## config.mk

```make
export PLATFORM = asap7
export DESIGN_NAME = fp_status_accumulator
export DESIGN_NICKNAME = d
export VERILOG_FILES = /design/src/rtl/fp_status_accumulator.sv
export SDC_FILE = /design/constraint.sdc
export NUM_CORES = 1
export LEC_CHECK = 0
export ABC_AREA = 1
export BUFFER_PORTS_ARGS = -buffer_cell BUFx4_ASAP7_75t_R
export CAP_MARGIN = 0
export CORE_UTILIZATION = 55
export CORNER = TC
export DETAILED_ROUTE_END_ITERATION = 10
export PLACE_DENSITY = 0.74
export SETUP_SLACK_MARGIN = 50.0
export SKIP_CTS_REPAIR_TIMING = 1
export SLEW_MARGIN = 40
export SYNTH_ARGS = -nofsm -noshare
export SYNTH_HDL_FRONTEND = slang
export SYNTH_SLANG_ARGS = --single-unit
```

## constraint.sdc

```tcl
# times in ps, capacitances in fF
create_clock -name clk -period 430 [get_ports clk]
set_input_delay 107.5 -clock clk [delete_from_list [all_inputs] [get_ports clk]]
set_output_delay 107.5 -clock clk [all_outputs]
set_load 1 [all_outputs]
```

## src/rtl/fp_status_accumulator.sv

```systemverilog
// Status-byte accumulator for the FP multiplier: sticky exception flags, saturating
// per-flag and total event counters, snapshot shadows with host read port, and a masked irq.
module fp_status_accumulator #(
  parameter int CNT_W = 16
) (
  input  logic             clk,
  input  logic             rst_n,
  input  logic             in_valid,
  input  logic [7:0]       status,
  input  logic             clr,
  input  logic             snap,
  input  logic [5:0]       irq_mask,
  input  logic             rd_en,
  input  logic [2:0]       rd_addr,
  output logic [CNT_W-1:0] rd_data,
  output logic             rd_valid,
  output logic [5:0]       sticky,
  output logic             viol,
  output logic             irq
);

  localparam int NUM_FLAGS = 6;
  localparam logic [CNT_W-1:0] CNT_MAX = '1;

  typedef enum logic [2:0] {
    ADDR_FLAGS = 3'd6,
    ADDR_TOTAL = 3'd7
  } rd_addr_e;

  logic [CNT_W-1:0] cnt        [NUM_FLAGS];
  logic [CNT_W-1:0] cnt_next   [NUM_FLAGS];
  logic [CNT_W-1:0] shadow     [NUM_FLAGS];
  logic [CNT_W-1:0] total;
  logic [CNT_W-1:0] total_next;
  logic [CNT_W-1:0] shadow_total;
  logic [5:0]       sticky_next;
  logic             viol_next;
  logic             illegal;
  logic [CNT_W-1:0] rd_mux;

  logic zero, inf, nan, tiny, huge;
  assign zero = status[0];
  assign inf  = status[1];
  assign nan  = status[2];
  assign tiny = status[3];
  assign huge = status[4];

  // A value cannot be both zero and non-finite/overflowed, nor tiny and non-finite/overflowed.
  assign illegal = (|status[7:6])
                 | (zero & (inf | nan | huge))
                 | (tiny & (inf | nan | huge));

  function automatic logic [CNT_W-1:0] sat_inc(input logic [CNT_W-1:0] v);
    return (v == CNT_MAX) ? v : v + 1'b1;
  endfunction

  // clr is applied to the base value first, so a same-cycle sample lands on a cleared state.
  always_comb begin
    // NOTE: every signal assigned here gets a default first, so no path leaves it unassigned and no latch is inferred.
    sticky_next = clr ? 6'b0 : sticky;
    viol_next   = clr ? 1'b0 : viol;
    total_next  = clr ? '0 : total;
    for (int i = 0; i < NUM_FLAGS; i++) begin
      cnt_next[i] = clr ? '0 : cnt[i];
    end
    if (in_valid) begin
      sticky_next = sticky_next | status[5:0];
      viol_next   = viol_next | illegal;
      total_next  = sat_inc(total_next);
      for (int i = 0; i < NUM_FLAGS; i++) begin
        if (status[i]) cnt_next[i] = sat_inc(cnt_next[i]);
      end
    end
  end

  always_comb begin
    rd_mux = '0;
    case (rd_addr)
      ADDR_FLAGS: rd_mux[6:0] = {viol, sticky};
      ADDR_TOTAL: rd_mux      = shadow_total;
      default:    rd_mux      = shadow[rd_addr];
    endcase
  end

  always_ff @(posedge clk or negedge rst_n) begin
    if (!rst_n) begin
      // NOTE: the counter and shadow arrays are small flop banks, not RAM, so they are reset like any other register.
      for (int i = 0; i < NUM_FLAGS; i++) begin
        cnt[i]    <= '0;
        shadow[i] <= '0;
      end
      total        <= '0;
      shadow_total <= '0;
      sticky       <= '0;
      viol         <= 1'b0;
      irq          <= 1'b0;
      rd_data      <= '0;
      rd_valid     <= 1'b0;
    end else begin
      // NOTE: non-blocking assignments make snap, read and irq all see the pre-edge values.
      for (int i = 0; i < NUM_FLAGS; i++) begin
        cnt[i] <= cnt_next[i];
      end
      total  <= total_next;
      sticky <= sticky_next;
      viol   <= viol_next;
      irq    <= |(sticky & irq_mask);
      if (snap) begin
        for (int i = 0; i < NUM_FLAGS; i++) begin
          shadow[i] <= cnt[i];
        end
        shadow_total <= total;
      end
      rd_valid <= rd_en;
      if (rd_en) rd_data <= rd_mux;
    end
  end

endmodule

```

==> impl_metrics.env <==
export IMPL_hold_path_class="input pin to async pin"
export IMPL_cts_tree="built"
export IMPL_worstSetupEndpointType="primary output"
export IMPL_start_util=0.554
export IMPL_synth_area_leaders="DFFASRHQNx1 45%, NOR2x1 10%, NAND2x1 7.5%"
export IMPL_cap_violations=0
export IMPL_worst_slew_pin_slew_ps=191
export IMPL_routed_wl_um=4120
export IMPL_root_buffer="BUFx4"
export IMPL_drt_first_pass_iters=4
export IMPL_die_area_sq_um=464
export IMPL_path_class="flop to primary output"
export IMPL_port_buffers=47
export IMPL_ys_ff_latch=249
export IMPL_cts_max_level=1
export IMPL_grt_pass1_vias=12100
export IMPL_clk_pin_slew_ps=16
export IMPL_synth_avg_cell_area_sq_um=0.140
export IMPL_power_frac_clock=0.506
export IMPL_cts_buffers=30
export IMPL_synth_cell_type_count=37
export IMPL_required_ps=323
export IMPL_drt_wirelength_per_cell_um=2.11
export IMPL_yosysWarningCount=1
export IMPL_worstPathArrival_ps=238
export IMPL_core_area_sq_um=379
export IMPL_internal_power_w=0.000898
export IMPL_m2Wirelength_um=1590
export IMPL_slew_headroom=0.402
export IMPL_grt_first_pass_wirelength_um=6410
export IMPL_cts_buffer_depth=3
export IMPL_rsz0062_at_grt="false"
export IMPL_die_h_um=21.5
export IMPL_fmax_mhz=2890
export IMPL_seq_area_frac_synth=0.449
export IMPL_tns_ps=0
export IMPL_place_inst=1902
export IMPL_syn_inst=1498
export IMPL_wl_m3_um=1980
export IMPL_vias_per_cell=6.85
export IMPL_crit_path_max_fanout=3
export IMPL_fin_crit_ps=346
export IMPL_drc=0
export IMPL_pwr_share_seq=0.359
export IMPL_grt_max_degree=82
export IMPL_drv_slew=0
export IMPL_numClockSinks=249
export IMPL_grt_overflow=0
export IMPL_power_density_nw_per_um2=5360
export IMPL_finalSetupViolCount=0
export IMPL_synthTopCellsByCount="249 x DFFASRHQNx1, 240 x NOR2x1, 210 x INVx1"
export IMPL_skew_ps=7.70
export IMPL_top_layer="M5"
export IMPL_drive_gt1_frac=0.188
export IMPL_synth_async_reset_ratio=1.00
export IMPL_ir_worst_vdd_mv=2.36
export IMPL_drt_first_iter_violations=339
export IMPL_ios=48
export IMPL_antenna_cells=0
export IMPL_clock_latency_ps=105
export IMPL_rows=72
export IMPL_hpwl_um=3110
export IMPL_area_growth_pct=12.8
export IMPL_routed_wl_m4_um=467
export IMPL_synth_top_area_frac=0.449
export IMPL_gp_congestion=0.599
export IMPL_yosysMostFrequentCell="DFFASRHQNx1"
export IMPL_p_comb_frac=0.135
export IMPL_syn_area_sq_um=210
export IMPL_swShare=0.292
export IMPL_final_cells=1956
export IMPL_synth_top_area_cell="DFFASRHQNx1"
export IMPL_synth_flop_cell="DFFASRHQNx1"
export IMPL_ant_nets=0
export IMPL_hold_viol_final=0
export IMPL_die_w_um=21.5
export IMPL_p_switching_w=0.000371
export IMPL_vias=13400
export IMPL_fin_crit_sh=0.804
export IMPL_grtUsageTotal=0.108
export IMPL_critPathLaunchType="flop"
export IMPL_p_leak_nw=160
export IMPL_finalNetCount=1814
export IMPL_outcome="finished clean"
[cell type report]
type	instances	area (sq um)
sequential	249	94.4
fill	2023	142
timing repair buffer	72	8.51
multi-input combinational	974	101
tap	144	4.20
clock buffer	53	8.88
tie	249	10.9
inverter	215	9.51
[cell families after synthesis]
logic type | synth area share
other cells | 0.000208
simple gates | 0.280
flops | 0.449
buf+inv | 0.0716
xor+xnor | 0.0473
compound gates | 0.152
[registers in the layout, summed over array words and instances, names as in the netlist]
register and flops:
cnt 96, shadow 96, rd_data 16, shadow_total 16, total 16, sticky 6, irq 1, rd_valid 1
viol 1
[power by group through the flow]
stage               combinational (W)  clock [W]  sequential, W
floorplan                    0.000123          0       0.000463
global placement             0.000167          0       0.000465
detailed placement           0.000171          0       0.000465
CTS                          0.000171   0.000647       0.000455
global route                 0.000181   0.000671       0.000456
finish                       0.000172   0.000642       0.000455
[through the flow]
stage	hold slack, ps	worst slack (ps)	util	power, W	instance area [sq um]
4_1_cts	-7.64	82.0	0.625	0.00127	237
2_1_floorplan	55.4	91.9	-	0.000586	221
6_report	13.4	84.3	0.625	0.00127	237
3_3_place_gp	56.6	28.8	0.599	0.000633	227
3_5_place_dp	57.0	23.8	0.602	0.000636	228
5_1_grt	5.90	74.7	0.625	0.00131	237
[worst paths after layout]
path	start	to	slack, ps	cells after the start
hold / removal	rst_n	cnt[74]	13	2
setup / recovery	sticky[2]	sticky[2]	84	2
max in group asynchronous	rst_n	total[15]	222	5
hold reg to reg	cnt[63]	cnt[63]	56	1
setup reg to reg	cnt[48]	cnt[57]	145	8
min in group clk	rd_en	rd_valid	33	1
[worst max-delay path, cell delays in order (launching register included)]
cell and delay [ps]:
DFFASRHQNx1 66, INVx1 33, BUFx4 36
[cells in the final DEF, fill, tap and decap left out, types with 11 or more instances in the layout]
cell type / n
AOI21x1: 71
BUFx8: 38
DFFASRHQNx1: 249
OR3x1: 12
AO22x1: 19
AO21x1: 121
AND3x1: 33
BUFx4: 48
AND2x2: 55
TIEHIx1: 249
OA211x2: 17
OA21x2: 43
NOR2x2: 27
INVx1: 209
BUFx3: 13
OAI21x1: 23
NAND2x1: 180
NOR3x1: 12
NAND3x1: 21
NAND2x2: 11
BUFx10: 12
XOR2x2: 42
NOR2x1: 240
[routing by layer]
metal	track usage	up-vias
M7	0	-
M2	0.282	7496
M3	0.212	810
M1	-	5011
M4	0.0218	77
M6	0	0
M5	0.0173	0
Power figures use the tool's default switching activity.
